[src/rtl/arm_cond_pkg.sv]
// Shared ARM condition-code encodings, NZCV bit positions and hazard FSM states.
package arm_cond_pkg;

   typedef enum logic [3:0] {
      COND_EQ = 4'h0, COND_NE = 4'h1, COND_CS = 4'h2, COND_CC = 4'h3,
      COND_MI = 4'h4, COND_PL = 4'h5, COND_VS = 4'h6, COND_VC = 4'h7,
      COND_HI = 4'h8, COND_LS = 4'h9, COND_GE = 4'hA, COND_LT = 4'hB,
      COND_GT = 4'hC, COND_LE = 4'hD, COND_AL = 4'hE, COND_NV = 4'hF
   } cond_e;

   localparam int FLAG_N = 3;
   localparam int FLAG_Z = 2;
   localparam int FLAG_C = 1;
   localparam int FLAG_V = 0;

   typedef enum logic [1:0] {
      ST_RUN   = 2'd0,
      ST_PEND  = 2'd1,
      ST_STALL = 2'd2
   } state_e;

   // AL and NV never look at the flags, so they can issue past pending writers.
   function automatic logic cond_is_flag_dep(input logic [3:0] cond);
      return !((cond == COND_AL) || (cond == COND_NV));
   endfunction

endpackage

[src/rtl/flag_hazard_ctrl_cond_eval.sv]
// Combinational ARM condition evaluator: cond + NZCV -> pass.
module cond_eval
   import arm_cond_pkg::*;
(
   input  logic [3:0] cond,
   input  logic [3:0] flags,
   output logic       pass
);

   logic n, z, c, v;

   assign n = flags[FLAG_N];
   assign z = flags[FLAG_Z];
   assign c = flags[FLAG_C];
   assign v = flags[FLAG_V];

   // Decode the condition field against the selected flag source.
   always_comb begin
      pass = 1'b1;
      case (cond)
         COND_EQ: pass = z;
         COND_NE: pass = ~z;
         COND_CS: pass = c;
         COND_CC: pass = ~c;
         COND_MI: pass = n;
         COND_PL: pass = ~n;
         COND_VS: pass = v;
         COND_VC: pass = ~v;
         COND_HI: pass = c & ~z;
         COND_LS: pass = ~c | z;
         COND_GE: pass = (n == v);
         COND_LT: pass = (n != v);
         COND_GT: pass = ~z & (n == v);
         COND_LE: pass = z | (n != v);
         default: pass = 1'b1;
      endcase
   end

endmodule

[src/rtl/flag_hazard_ctrl.sv]
// Decode-stage flag hazard control: tracks outstanding flag writers, forwards
// execute flags when exactly one is in flight, and stalls dependent issue.
module flag_hazard_ctrl
   import arm_cond_pkg::*;
#(
   parameter int MAX_PEND = 3
) (
   input  logic       clk,
   input  logic       rst,
   input  logic       id_valid,
   input  logic [3:0] id_cond,
   input  logic       id_set_flags,
   input  logic       ex_flag_we,
   input  logic [3:0] ex_flags,
   input  logic       flush,
   output logic       id_ready,
   output logic       ex_valid,
   output logic       ex_exec,
   output logic [3:0] flags_q,
   output logic [1:0] pend_cnt,
   output logic       err
);

   localparam logic [1:0] MAX_PEND_C = 2'(MAX_PEND);

   state_e     state_q, state_d;
   logic [1:0] pend_cnt_q, pend_cnt_d;
   logic [3:0] flags_d;
   logic       ex_valid_q, ex_valid_d;
   logic       ex_exec_q, ex_exec_d;
   logic       err_q, err_d;

   logic       flag_dep, src_ok, cond_pass;
   logic       stall_dep, stall_full, stall;
   logic       issue, cnt_inc, cnt_dec;
   logic [3:0] src_flags;

   // Pick the flags a dependent instruction should see: architectural when
   // nothing is pending, the execute result when the only writer commits now.
   always_comb begin
      flag_dep  = cond_is_flag_dep(id_cond);
      src_ok    = (pend_cnt_q == 2'd0) || ((pend_cnt_q == 2'd1) && ex_flag_we);
      src_flags = (pend_cnt_q == 2'd0) ? flags_q : ex_flags;
   end

   cond_eval u_cond_eval (
      .cond  (id_cond),
      .flags (src_flags),
      .pass  (cond_pass)
   );

   // Issue decision; flush and reset both block acceptance outright.
   always_comb begin
      stall_dep  = id_valid && flag_dep && !src_ok;
      stall_full = id_valid && id_set_flags && (pend_cnt_q == MAX_PEND_C) && !ex_flag_we;
      stall      = stall_dep || stall_full;
      issue      = id_valid && !flush && !stall && !rst;
      id_ready   = issue;
      // A setter whose condition fails writes no flags, so it is not counted.
      cnt_inc    = issue && id_set_flags && cond_pass;
      cnt_dec    = ex_flag_we && (pend_cnt_q != 2'd0);
   end

   // Next values for the counter, flags, execute handoff and error flag.
   always_comb begin
      pend_cnt_d = pend_cnt_q + {1'b0, cnt_inc} - {1'b0, cnt_dec};
      if (flush) pend_cnt_d = 2'd0;
      flags_d    = ex_flag_we ? ex_flags : flags_q;
      ex_valid_d = issue;
      ex_exec_d  = issue && cond_pass;
      err_d      = err_q || (ex_flag_we && (pend_cnt_q == 2'd0) && !flush);
   end

   // FSM next state; RUN/PEND follow the counter, STALL mirrors a held issue.
   always_comb begin
      state_e settle;
      settle  = (pend_cnt_d == 2'd0) ? ST_RUN : ST_PEND;
      state_d = state_q;
      case (state_q)
         ST_RUN:   state_d = stall ? ST_STALL : settle;
         ST_PEND:  state_d = stall ? ST_STALL : settle;
         ST_STALL: state_d = stall ? ST_STALL : settle;
         default:  state_d = ST_RUN;
      endcase
      if (flush) state_d = ST_RUN;
   end

   // State registers with asynchronous reset.
   always_ff @(posedge clk or posedge rst) begin
      if (rst) begin
         state_q    <= ST_RUN;
         pend_cnt_q <= 2'd0;
         flags_q    <= 4'd0;
         ex_valid_q <= 1'b0;
         ex_exec_q  <= 1'b0;
         err_q      <= 1'b0;
      end else begin
         state_q    <= state_d;
         pend_cnt_q <= pend_cnt_d;
         flags_q    <= flags_d;
         ex_valid_q <= ex_valid_d;
         ex_exec_q  <= ex_exec_d;
         err_q      <= err_d;
      end
   end

   assign pend_cnt = pend_cnt_q;
   assign ex_valid = ex_valid_q;
   assign ex_exec  = ex_exec_q;
   assign err      = err_q;

endmodule

[config.mk]
export PLATFORM = asap7
export DESIGN_NAME = flag_hazard_ctrl
export DESIGN_NICKNAME = d
export VERILOG_FILES = /design/src/rtl/arm_cond_pkg.sv /design/src/rtl/flag_hazard_ctrl_cond_eval.sv /design/src/rtl/flag_hazard_ctrl.sv
export SDC_FILE = /design/constraint.sdc
export NUM_CORES = 1
export LEC_CHECK = 0
export ABC_CLOCK_PERIOD_IN_PS = 310
export BUFFER_PORTS_ARGS = -buffer_cell BUFx2_ASAP7_75t_R
export CAP_MARGIN = 20
export CORE_AREA = 2.5 2.5 6.9 9.2
export CORNER = TC
export DETAILED_ROUTE_END_ITERATION = 12
export DIE_AREA = 0 0 9.4 11.7
export GPL_ROUTABILITY_DRIVEN = 0
export GPL_TIMING_DRIVEN = 0
export PLACE_DENSITY = 0.71
export SYNTH_ARGS = -nofsm -noshare
export SYNTH_HDL_FRONTEND = slang
export SYNTH_SLANG_ARGS = --single-unit
[constraint.sdc]
# times in ps, capacitances in fF
create_clock -name clk -period 310 [get_ports clk]
set_input_delay 15.5 -clock clk [delete_from_list [all_inputs] [get_ports clk]]
set_output_delay 15.5 -clock clk [all_outputs]
set_load 2 [all_outputs]
== Word level (Yosys, flattened, before mapping) ==
Index checks and enable logic that the tools add are counted.
Cells by class
  add/sub/neg operators: 2
  $mul: 0
  div/mod/pow operators: 0
  $lt $le $gt $ge: 0
  equal/unequal tests: 19
  shifts and indexed selects: 0
  multiplexer cells: 3
  bitwise logic cells: 8
  reduce and logical (&&, ||, !) cells: 28
Operators with widths (count)
  4-bit equality test (second input constant): 8
  4-bit by 3-bit equality test with 1-bit output (second input constant): 4
  1-bit logical AND: 15
  1-bit case mux with 14 select lines: 1
  4-bit by 2-bit equality test with 1-bit output (second input constant): 2
  1-bit zero test: 6
  4-bit by 1-bit equality test with 1-bit output (second input constant): 1
  4-bit zero test: 1
  1-bit logical OR: 4
  4-bit two-way mux: 1
  1-bit NOT: 4
  2-bit by 1-bit adder with 2-bit output: 1
  1-bit AND: 2
  2-bit by 1-bit equality test with 1-bit output (second input constant): 1
  2-bit equality test (second input constant): 1
  2-bit zero test: 1
  2-bit two-way mux: 1
  1-bit bitwise OR: 2
  2-bit nonzero test: 1
  2-bit by 1-bit subtractor with 2-bit output: 1
  1-bit equality test: 1
  1-bit inequality test: 1
Storage, ports and cells
  flip-flop bits (word level): 9
  latch bits: 0
  RAM bits: 0
  ROM bits: 0
  bits of input ports: 14
  output and inout port bits: 10
  memories: 0

== Longest topological paths before layout ==
Gate-level depths: netlist of the first run.
  word-level depth: 14
  depth in mapped cells: 9

== By module ==
A second synthesis of the first run with hierarchy kept.
Unflattened totals
  cell total of the unflattened synthesis: 83
  area total of the unflattened synthesis: 10.629 um^2
By module, submodules not included
  flag_hazard_ctrl: times used 1, cells each 61, area an instance 8.296 um^2, seq. area each 3.412 um^2
  cond_eval: times used 1, cells each 22, area an instance 2.333 um^2, seq. area each 0.000 um^2

== Worst setup path after synthesis of the first run ==
OpenSTA, ideal clock, no wires.
  path kind: reg2reg
  from: reg pend_cnt_q[0] (netlist: pend_cnt[0])
  to: reg pend_cnt_q[0] (netlist: pend_cnt[0])
  data arrival time: 264.4 ps
  data required time: 282.7 ps
  setup slack: 18.3 ps
  stages on the path, launching flop included: 8
  clock period less this slack: 291.7 ps
  cells stage by stage: DFFASRHQNx1 -> NAND2x2 -> OA211x2 -> AO21x1 -> XNOR2x1 -> AO22x2 -> OR4x1 -> NAND3x1
Between the ends
  cells in the longest elaborated chain, start to end: 14
  elaborated cells on any way between the ends: 32
RTL lines
  start, declared: RTL line flag_hazard_ctrl.sv:27  | logic [1:0] pend_cnt_q, pend_cnt_d;
  start signal, assigned: RTL line flag_hazard_ctrl.sv:99  | pend_cnt_q <= pend_cnt_d;
  parallel branches: the longest is 12 deep, another holds 2-bit by 1-bit adder with 2-bit output
  2-bit by 1-bit subtractor with 2-bit output *: RTL line flag_hazard_ctrl.sv:66  | pend_cnt_d = pend_cnt_q + {1'b0, cnt_inc} - {1'b0, cnt_dec};
  2-bit two-way mux *: RTL line flag_hazard_ctrl.sv:67  | if (flush) pend_cnt_d = 2'd0;
  net pend_cnt_d[0]: RTL line flag_hazard_ctrl.sv:27
Mark *: on every way through the listed nets, which the timed path passes.
A chain may end at the register's enable or synchronous reset.

== Final worst setup path of the first run ==
  from: reg pend_cnt_q[1] (netlist: pend_cnt[1])
  to: reg pend_cnt_q[0] (netlist: pend_cnt[0])
Same word-level chain as after synthesis.

==> results_dict.tcl, run 1 <==
set metrics [dict create \
    slew_headroom_pct 73.30 \
    avgRoutedWirePerCell_um 1.426 \
    dieWidth_um 9.400 \
    wl_m2_um 90 \
    antenna_left 0 \
    synth_common_cells "INVx1 (18), NAND2x1 (10), AND2x2 (9), DFFASRHQNx1 (9)" \
    hpwl_um 237.7 \
    ctsResizeCount 0 \
    period_needed_ps 302.9 \
    max-vdd-ir-drop_mv 1.128 \
    syn_to_final_growth_pct 29.02 \
    drc 0 \
    hold_violations 0 \
    min_from "ex_flags[0]" \
    grt_setup_unrepaired "no" \
    finalCritPeriodShare_pct 97.72 \
    rows 24 \
    track_usage_pct 3.026 \
    overflow 0 \
    port_buffers 20 \
    synth_top_area_cell "DFFASRHQNx1" \
    grt_max_degree 11 \
    final-setup-viol-count 0 \
    ios 24 \
    fmax_mhz 3301 \
    cts_buffer_depth 2 \
    drive_gt1_share_pct 44.37 \
    tritoncts "done" \
    start_util_pct 45.94 \
    holdWs_ps 3.352 \
    use_m4_pct 2.254 \
    fill_cells 170 \
    end_kind "flip-flop" \
    antenna_cells 0 \
    fin_nets 157 \
    ys_ff_latch 9 \
    path_clk_slew_ps 19 \
    drtPass1Iterations 2 \
    slew_viol_final 0 \
    synth_warnings 1 \
    leakagePower_nw 12.83 \
    power_density_mw_per_mm2 5496 \
    worstSetupPathType "flip-flop to flip-flop" \
    async_reset_ff_share_pct 100.0 \
    fin_skew_ps 2.755 \
    clk_latency_ps 39 \
    cp_data_required_time_ps 329 \
    grt_busiest_layer "M3" \
    grt_pass1_wl_um 429 \
    viasPerCell 5.137 \
    crit_path_start "pend_cnt[1]$_DFF_PP0_" \
    r2r_start "pend_cnt[1]$_DFF_PP0_" \
    synth.avg_cell_area_sq_um 0.1202 \
    yosysMostFrequentCell "INVx1" \
    status "finished, final reports clean" \
    synthCells 107 \
    setup_tns_ps 0 \
    num_vias 976 \
    instances_no_fill 190 \
    drtIter0Drc 25 \
    synth_ff_type "DFFASRHQNx1" \
    place_inst 183 \
    cts_buffers 3 \
    synth.distinct_cells 30 \
    h-tree-depth 1 \
    root_buffer "BUFx2" \
    worst_slew_pin_slew_ps 85.43 \
    hold_path.class "input port to flip-flop" \
    worst_setup_path_start_kind "flip-flop" \
    wl_um 271 \
    die-area_sq_um 110.0 \
    clock_sinks 9 \
    crit_fanout 9 \
    design.core.area_sq_um 27.99 \
    maxCapViolations 0 \
    m2_usage_pct 5.288 \
    m4_length_um 33 \
    fp.dieH_um 11.70 \
    dr_wl_m3_um 129 \
    synthTopCellsByArea "DFFASRHQNx1 (27%), NAND2x1 (6.8%), AND2x2 (6.1%), INVx1 (6.1%), OA21x2 (5.6%)" \
    arrival_ps 322 \
    grt_pass1_vias 951 \
    synthesis.area_sq_um 12.86 \
    ys_seq_area_share_pct 26.53 \
    synth.top_cell.area_share_pct 26.53 \
    use_m3_pct 6.010 \
]
cell families after synthesis:
kind of cell | count (synthesis) | share of synthesized area, %
other | 1 | 0.3401
xor gates and xnor gates | 6 | 7.710
AOI/OAI and AO/OA | 27 | 24.38
and+or+nand+nor | 41 | 30.27
DFF | 9 | 26.53
buffers and inverters | 23 | 10.77
cell type report:
class,instances,area [sq um],share of cell area [%]
multi-input combinational,74,8.019,48.33
sequential,9,3.412,20.56
timing repair buffer,23,1.691,10.19
tap,48,1.400,8.436
inverter,18,0.7873,4.745
buffer,5,0.5978,3.603
tie,9,0.3937,2.373
clock buffer,4,0.2916,1.757
worst max-delay path, stage by stage, from the launching register on:
cell and delay (ps):
DFFASRHQNx1 60, BUFx6f 24, NAND2x2 15, OA211x2 40
AO21x1 28, XNOR2x1 22, AO22x2 34, OR4x1 42
NAND3x1 15
metal layers:
| layer | vias up | part of all wire, % |
|---|---|---|
| M4 | 12 | 12 |
| M3 | 42 | 48 |
| M6 | 0 | 0 |
| M1 | 409 | - |
| M5 | 0 | 6.3 |
| M7 | - | 0 |
| M2 | 513 | 33 |
registers in the layout, summed over array words and instances (netlist names):
| register | flops |
|---|---|
| flags_q | 4 |
| ex_exec | 1 |
| err | 1 |
| ex_valid | 1 |
| pend_cnt | 2 |
worst paths after layout:
path	cells after the start	slack, ps	end
min in group asynchronous	3	9	flags_q[2]$_DFFE_PP0P_
worst min-delay path	2	3	flags_q[0]$_DFFE_PP0P_
worst max register to register	8	7	pend_cnt[0]$_DFF_PP0_
max in group asynchronous	3	279	ex_exec$_DFF_PP0_
worst max-delay path	8	7	pend_cnt[0]$_DFF_PP0_
worst min register to register	1	55	err$_DFF_PP0_
power by group:
group	internal, mW	total, mW	switching, mW
clock network	0.0130	0.0250	0.0120
registers	0.0271	0.0288	0.00167
logic	0.0187	0.0374	0.0186
layout by cell type, fill, tap and decap left out, types with 4 or more instances in the layout:
cell type    count
NAND2x1         10
OA21x2           7
BUFx2           27
OR3x1            5
TIEHIx1          9
DFFASRHQNx1      9
INVx1           18
AO21x1           7
AND3x1           4
AND2x2           9
through the flow:
stage               worst slack (ps)  util, %  area (sq um)  power, mW
floorplan                      18.26        -         13.21    0.05781
CTS                            4.220    58.96         16.50    0.09189
finish                         7.064    59.27         16.59    0.09119
global route                  0.2946    59.27         16.59    0.09537
detailed placement           -0.4357    57.40         16.07    0.06642
global placement              0.2475    57.40         16.07    0.06618
repair_timing:
item / CTS / global route
endpoints found under the setup margin: 0 / 1
hold buffers: 2 / 0
setup buffers: 0 / 1
hold endpoints to repair: 11 / 0
Power figures use the tool's default switching activity.
==> run 2, diff against run 1 <==
--- a/config.mk
+++ b/config.mk
@@ -5,16 +5,16 @@
 export SDC_FILE = /design/constraint.sdc
 export NUM_CORES = 1
 export LEC_CHECK = 0
-export ABC_CLOCK_PERIOD_IN_PS = 310
+export ABC_CLOCK_PERIOD_IN_PS = 340
 export BUFFER_PORTS_ARGS = -buffer_cell BUFx2_ASAP7_75t_R
 export CAP_MARGIN = 20
-export CORE_AREA = 2.5 2.5 6.9 9.2
+export CORE_AREA = 1 1 6 6.2
 export CORNER = TC
 export DETAILED_ROUTE_END_ITERATION = 12
-export DIE_AREA = 0 0 9.4 11.7
+export DIE_AREA = 0 0 7 7.2
 export GPL_ROUTABILITY_DRIVEN = 0
 export GPL_TIMING_DRIVEN = 0
-export PLACE_DENSITY = 0.71
+export PLACE_DENSITY = 0.79
 export SYNTH_ARGS = -nofsm -noshare
 export SYNTH_HDL_FRONTEND = slang
 export SYNTH_SLANG_ARGS = --single-unit
==> constraint.sdc (replaced) <==
# times in ps, capacitances in fF
create_clock -name clk -period 340 [get_ports clk]
set_input_delay 17 -clock clk [delete_from_list [all_inputs] [get_ports clk]]
set_output_delay 17 -clock clk [all_outputs]
set_load 2 [all_outputs]
==> results_dict.tcl, run 2 (synthesis gave the netlist of run 1 again) <==
set metrics [dict create \
    port_buffers 20 \
    cts_setup_buffers 0 \
    finalPower_mw 0.08271 \
    grt_setup_unrepaired "no" \
    worstSetupPathType "flip-flop to flip-flop" \
    design.core.area_sq_um 24.14 \
    period_needed_ps 305.5 \
    p_switching_mw 0.02926 \
    slowest_delay_ps 84 \
    fmax_mhz 3273 \
    overflow 0 \
    drtPass1Iterations 2 \
    place_area_sq_um 15.72 \
    fp.dieH_um 7.200 \
    path_clk_slew_ps 18 \
    wl_um 239 \
    cts_buffer_depth 2 \
    avgRoutedWirePerCell_um 1.358 \
    ctsResizeCount 0 \
    drc 0 \
    cp_data_required_time_ps 362 \
    h-tree-depth 1 \
    root_buffer "BUFx2" \
    slowest_stage "DFFASRHQNx1" \
    slew_headroom_pct 74.30 \
    postCtsHoldBufs 1 \
    tritoncts "done" \
    r2r_start "pend_cnt[0]$_DFF_PP0_" \
    crit_chain "NAND2x2 > OA211x2 > AO21x1 > XNOR2x1 > AO22x2 > OR4x1 > NAND3x1" \
    fin_nets 155 \
    viasPerCell 5.597 \
    hpwl_um 201.6 \
    arrival_ps 328 \
    largest_register_ffs 4 \
    drtIter0Drc 26 \
    p_sw_share_pct 35.38 \
    antenna_cells 0 \
    reg2reg_depth 7 \
    leakagePower_nw 12.56 \
    p_seq_share_pct 31.8 \
    grt_max_degree 11 \
    maxCapViolations 0 \
    ios 24 \
    hold_violations 0 \
    start_util_pct 53.26 \
    min_path_cells 3 \
    syn_to_final_growth_pct 25.05 \
    clk_latency_ps 38 \
    min_from "ex_flag_we" \
    slew_viol_final 0 \
    p_clk_share_pct 27.6 \
    clock_sinks 9 \
    fin_skew_ps 1.605 \
    end_kind "flip-flop" \
    worst_slew_pin_slew_ps 82.23 \
    drive_gt1_share_pct 43.57 \
    max-vdd-ir-drop_mv 1.503 \
    intPower_mw 0.05344 \
    largest_register "flags_q" \
    r2r-end "pend_cnt[0]$_DFF_PP0_" \
    dieWidth_um 7 \
    antenna_left 0 \
    finalCritPeriodShare_pct 89.86 \
    num_vias 985 \
    grt_pass1_vias 1026 \
    fin_util_pct 66.61 \
    status "finished, final reports clean" \
    track_usage_pct 6.164 \
    pwr-share-comb_pct 40.6 \
    whs_endpoint "flags_q[3]$_DFFE_PP0P_" \
    worst_setup_path_start_kind "flip-flop" \
    final_common_cell "BUFx2" \
    r2r_slack_ps 34 \
    hold_path.class "input port to flip-flop" \
    crit_fanout 7 \
    fill_cells 156 \
    power_density_mw_per_mm2 5143 \
    final_cell_area_sq_um 16.08 \
    setup_tns_ps 0 \
    cts_buffers 3 \
    rows 18 \
    final_cell_mix "BUFx2 (26), INVx1 (18), NAND2x1 (10)" \
    holdWs_ps 2.019 \
    final-setup-viol-count 0 \
    grt_pass1_wl_um 399 \
    die-area_sq_um 50.40 \
]
-- run 2: changes by cell type in the layout (fill, tap and decap cells not counted) --
cell / previous run / this run
BUFx2: 27 / 26
BUFx3: 2 / 1
-- run 2: worst max path at each step --
stage | startpoint | to | slack, ps | cells past startpoint
global route | pend_cnt[0]$_DFF_PP0_ | pend_cnt[0]$_DFF_PP0_ | 26 | 7
CTS | pend_cnt[0]$_DFF_PP0_ | pend_cnt[0]$_DFF_PP0_ | 35 | 7
finish | pend_cnt[0]$_DFF_PP0_ | pend_cnt[0]$_DFF_PP0_ | 34 | 7
floorplan | pend_cnt[0]$_DFF_PP0_ | pend_cnt[0]$_DFF_PP0_ | 48 | 7
global placement | pend_cnt[0]$_DFF_PP0_ | pend_cnt[0]$_DFF_PP0_ | 33 | 7
detailed placement | pend_cnt[0]$_DFF_PP0_ | pend_cnt[0]$_DFF_PP0_ | 32 | 7
-- run 2: area by class of cell --
cell class              count  area, sq um  share of cell area, %
multi-input cells          74        8.019                  49.86
flip-flops and latches      9        3.412                  21.21
repair buffers             21        1.531                  9.520
well taps                  36        1.050                  6.528
inverters                  18       0.7873                  4.896
plain buffers               5       0.5978                  3.717
tie cells                   9       0.3937                  2.448
clock buffers               4       0.2916                  1.813
-- run 2: worst max-delay path, delay by kind of cell, from the launching register on --
kind | cells | cell delay, ps
AOI/OAI and AO/OA | 3 | 101
and+or+nand+nor | 3 | 79
DFF | 1 | 84
xor gates and xnor gates | 1 | 22
-- run 2: metrics by stage --
stage	instances	setup slack, ps
6_report	176	34.46
5_1_grt	176	25.61
2_1_floorplan	115	48.26
3_5_place_dp	171	31.53
4_1_cts	176	34.95
3_3_place_gp	171	32.80
-- run 2: metal layers --
layer  track usage (%)  routed length (um)  vias up
M6                   0                   0        0
M5               2.067                  12        0
M7                   0                   0        -
M1                   -                   -      407
M4               2.951                  23       11
M3               13.62                 121       62
M2               11.33                  82      505
-- run 2: power by group through the flow --
stage	Sequential, mW	Clock [mW]	Combinational [mW]
after floorplan	0.0267	0	0.0260
after global placement	0.0269	0	0.0331
after detailed placement	0.0270	0	0.0333
after CTS	0.0264	0.0227	0.0336
after global routing	0.0264	0.0239	0.0351
final	0.0263	0.0228	0.0336
==> run 3, diff against run 2 <==
--- a/config.mk
+++ b/config.mk
@@ -8,13 +8,15 @@
 export ABC_CLOCK_PERIOD_IN_PS = 340
 export BUFFER_PORTS_ARGS = -buffer_cell BUFx2_ASAP7_75t_R
 export CAP_MARGIN = 20
-export CORE_AREA = 1 1 6 6.2
+export CORE_AREA = 1 1 5.7 5.9
 export CORNER = TC
 export DETAILED_ROUTE_END_ITERATION = 12
-export DIE_AREA = 0 0 7 7.2
+export DIE_AREA = 0 0 6.7 6.9
 export GPL_ROUTABILITY_DRIVEN = 0
 export GPL_TIMING_DRIVEN = 0
-export PLACE_DENSITY = 0.79
+export PLACE_DENSITY = 0.77
 export SYNTH_ARGS = -nofsm -noshare
 export SYNTH_HDL_FRONTEND = slang
+export SYNTH_HIERARCHICAL = 1
+export SYNTH_MINIMUM_KEEP_SIZE = 0
 export SYNTH_SLANG_ARGS = --single-unit
==> results_dict.tcl, run 3 <==
set metrics [dict create \
    hold_violations 0 \
    worst_slew_pin_slew_ps 43.39 \
    r2r_start "pend_cnt[1]$_DFF_PP0_" \
    ios 24 \
    fp.dieH_um 6.900 \
    p_seq_share_pct 32.1 \
    pwr-share-comb_pct 39.8 \
    fill_cells 132 \
    synth.distinct_cells 30 \
    cp_data_required_time_ps 364 \
    maxCapViolations 0 \
    viasPerCell 5.284 \
    synth_common_cells "INVx1 (12), NAND2x1 (10), AO21x1 (9), DFFASRHQNx1 (9)" \
    die-area_sq_um 46.23 \
    synth.avg_cell_area_sq_um 0.1281 \
    place_area_sq_um 13.71 \
    final_common_cell "BUFx2" \
    final_cell_area_sq_um 14.84 \
    timing.final.ws_setup_ps -39.94 \
    synthesis.area_sq_um 10.63 \
    antenna_left 0 \
    status "finished with violations" \
    num_vias 856 \
    cp.buffers_inverters 0 \
    dieWidth_um 6.700 \
    slowest_stage "DFFASRHQNx1" \
    power_density_mw_per_mm2 5590 \
    reg2reg_depth 11 \
    tritoncts "done" \
    synth.top_cell.area_share_pct 32.10 \
    clk_latency_ps 39 \
    yosysMostFrequentCell "INVx1" \
    min_from "ex_flags[1]" \
    worst_setup_path_start_kind "flip-flop" \
    rows 17 \
    violations "negative setup slack" \
    intPower_mw 0.05433 \
    hold_path.class "input port to flip-flop" \
    cp_common_cell "AO21x1" \
    crit_chain "NAND2x2 > NOR2x1 > AO21x1 > AND2x2 > AO21x1 > XOR2x2 > OR3x1 > OA211x2 > AND5x2 > AND4x1 > OA31x2" \
    period_needed_ps 379.9 \
    r2r_slack_ps -40 \
    antenna_cells 0 \
    synthTopCellsByArea "DFFASRHQNx1 (32%), NAND2x1 (8.2%), AO21x1 (7.4%), INVx1 (4.9%), OA21x2 (4.8%)" \
    fin_util_pct 69.63 \
    wl_um 205 \
    ys_seq_area_share_pct 32.10 \
    p_switching_mw 0.02863 \
    fin_skew_ps 1.953 \
    synth_ff_type "DFFASRHQNx1" \
    slew_viol_final 0 \
    start_util_pct 49.86 \
    track_usage_pct 5.880 \
    grt_pass1_wl_um 345 \
    whs_endpoint "flags_q[1]$_DFFE_PP0P_" \
    drtIter0Drc 16 \
    fin_nets 143 \
    slew_headroom_pct 86.44 \
    syn_to_final_growth_pct 39.64 \
    p_sw_share_pct 34.50 \
    design.core.area_sq_um 21.32 \
    finalCritPeriodShare_pct 111.7 \
    fmax_mhz 2632 \
    arrival_ps 404 \
    largest_register "flags_q" \
    root_buffer "BUFx2" \
    synthCells 83 \
    hpwl_um 171.3 \
    drc 0 \
    avgRoutedWirePerCell_um 1.265 \
    largest_register_ffs 4 \
    port_buffers 23 \
    drtPass1Iterations 2 \
    h-tree-depth 1 \
    drive_gt1_share_pct 49.22 \
    path_clk_slew_ps 19 \
    synth_warnings 33 \
    grt_pass1_vias 891 \
    slowest_delay_ps 72 \
    cp_top_family "simple AND/OR/NAND/NOR gates" \
    cts_buffers 3 \
    overflow 0 \
    crit_fanout 5 \
    dp_slack_ps -66.89 \
    clock_sinks 9 \
    synth_top_area_cell "DFFASRHQNx1" \
    ys_ff_latch 9 \
    worstSetupPathType "flip-flop to flip-flop" \
    grt_max_degree 12 \
    min_path_cells 2 \
    leakagePower_nw 11.84 \
    finalPower_mw 0.08297 \
    cts_buffer_depth 2 \
    end_kind "flip-flop" \
    final-setup-viol-count 2 \
    r2r-end "pend_cnt[1]$_DFF_PP0_" \
    p_clk_share_pct 28.1 \
    grt_setup_unrepaired "yes" \
    max-vdd-ir-drop_mv 1.964 \
    final_cell_mix "BUFx2 (31), INVx1 (12), NAND2x1 (10), DFFASRHQNx1 (9), TIEHIx1 (9)" \
    async_reset_ff_share_pct 100.0 \
]
-- run 3: metrics by stage --
stage | TNS (ps) | hold WS (ps) | instances
6_report | -74.64 | 1.268 | 162
5_1_grt | -94.24 | 0.1182 | 162
4_1_cts | -73.85 | 1.391 | 161
3_5_place_dp | -132.5 | 24.30 | 148
3_3_place_gp | -129.1 | 23.94 | 148
2_1_floorplan | -95.15 | 1.746 | 91
-- run 3: logic make-up after synthesis --
logic type / Yosys count / synth area share (%)
compound gates: 20 / 20.16
xor+xnor: 5 / 7.819
fa+ha+maj: 1 / 1.372
buf+inv: 18 / 9.739
flops: 9 / 32.10
other cells: 1 / 0.4115
simple gates: 29 / 28.40
-- run 3: final cells by class --
type | count | area (sq um) | area share (%)
plain buffers | 3 | 0.3062 | 2.063
well taps | 34 | 0.9914 | 6.680
tie cells | 9 | 0.3937 | 2.652
multi-input cells | 56 | 6.299 | 42.44
clock buffers | 4 | 0.2916 | 1.965
repair buffers | 32 | 2.420 | 16.31
flip-flops and latches | 9 | 3.412 | 22.99
inverters | 15 | 0.7290 | 4.912
-- run 3: metal layers --
layer	up-vias	GRT usage, %	wire [um]
M2	445	10.91	66
M5	0	2.615	11
M7	-	0	0
M3	47	12.52	106
M4	15	2.550	20
M6	0	0	0
M1	349	-	-
-- run 3: worst max-delay path by stage --
stage | slack (ps) | endpoint | startpoint | depth (start not counted)
after floorplan | -49 | pend_cnt[1]$_DFF_PP0_ | pend_cnt[1]$_DFF_PP0_ | 11
after global placement | -66 | pend_cnt[1]$_DFF_PP0_ | pend_cnt[1]$_DFF_PP0_ | 11
after detailed placement | -67 | pend_cnt[1]$_DFF_PP0_ | pend_cnt[1]$_DFF_PP0_ | 11
final | -40 | pend_cnt[1]$_DFF_PP0_ | pend_cnt[1]$_DFF_PP0_ | 11
after CTS | -39 | pend_cnt[1]$_DFF_PP0_ | pend_cnt[1]$_DFF_PP0_ | 11
after global routing | -49 | pend_cnt[1]$_DFF_PP0_ | pend_cnt[1]$_DFF_PP0_ | 11
-- run 3: power groups by stage --
stage                     Combinational, mW  Sequential, mW  Clock, mW
after CTS                            0.0329          0.0266     0.0232
final                                0.0330          0.0266     0.0233
after detailed placement             0.0308          0.0273          0
after global routing                 0.0346          0.0267     0.0245
after floorplan                      0.0232          0.0271          0
after global placement               0.0304          0.0272          0
-- run 3: timing repair --
item	in CTS	in global routing
gates cloned	1	0
endpoints found under the setup margin	2	2
resized for setup	0	1
hold buffers	2	1
pin swaps	4	0
setup buffers	6	0
endpoints found under the hold margin	9	1
-- run 3: worst register-to-register path: cells and delay by family, from the launching register on --
family / cells / stage delay [ps]
compound gates: 4 / 109
xor+xnor: 1 / 33
flops: 1 / 72
simple gates: 6 / 152
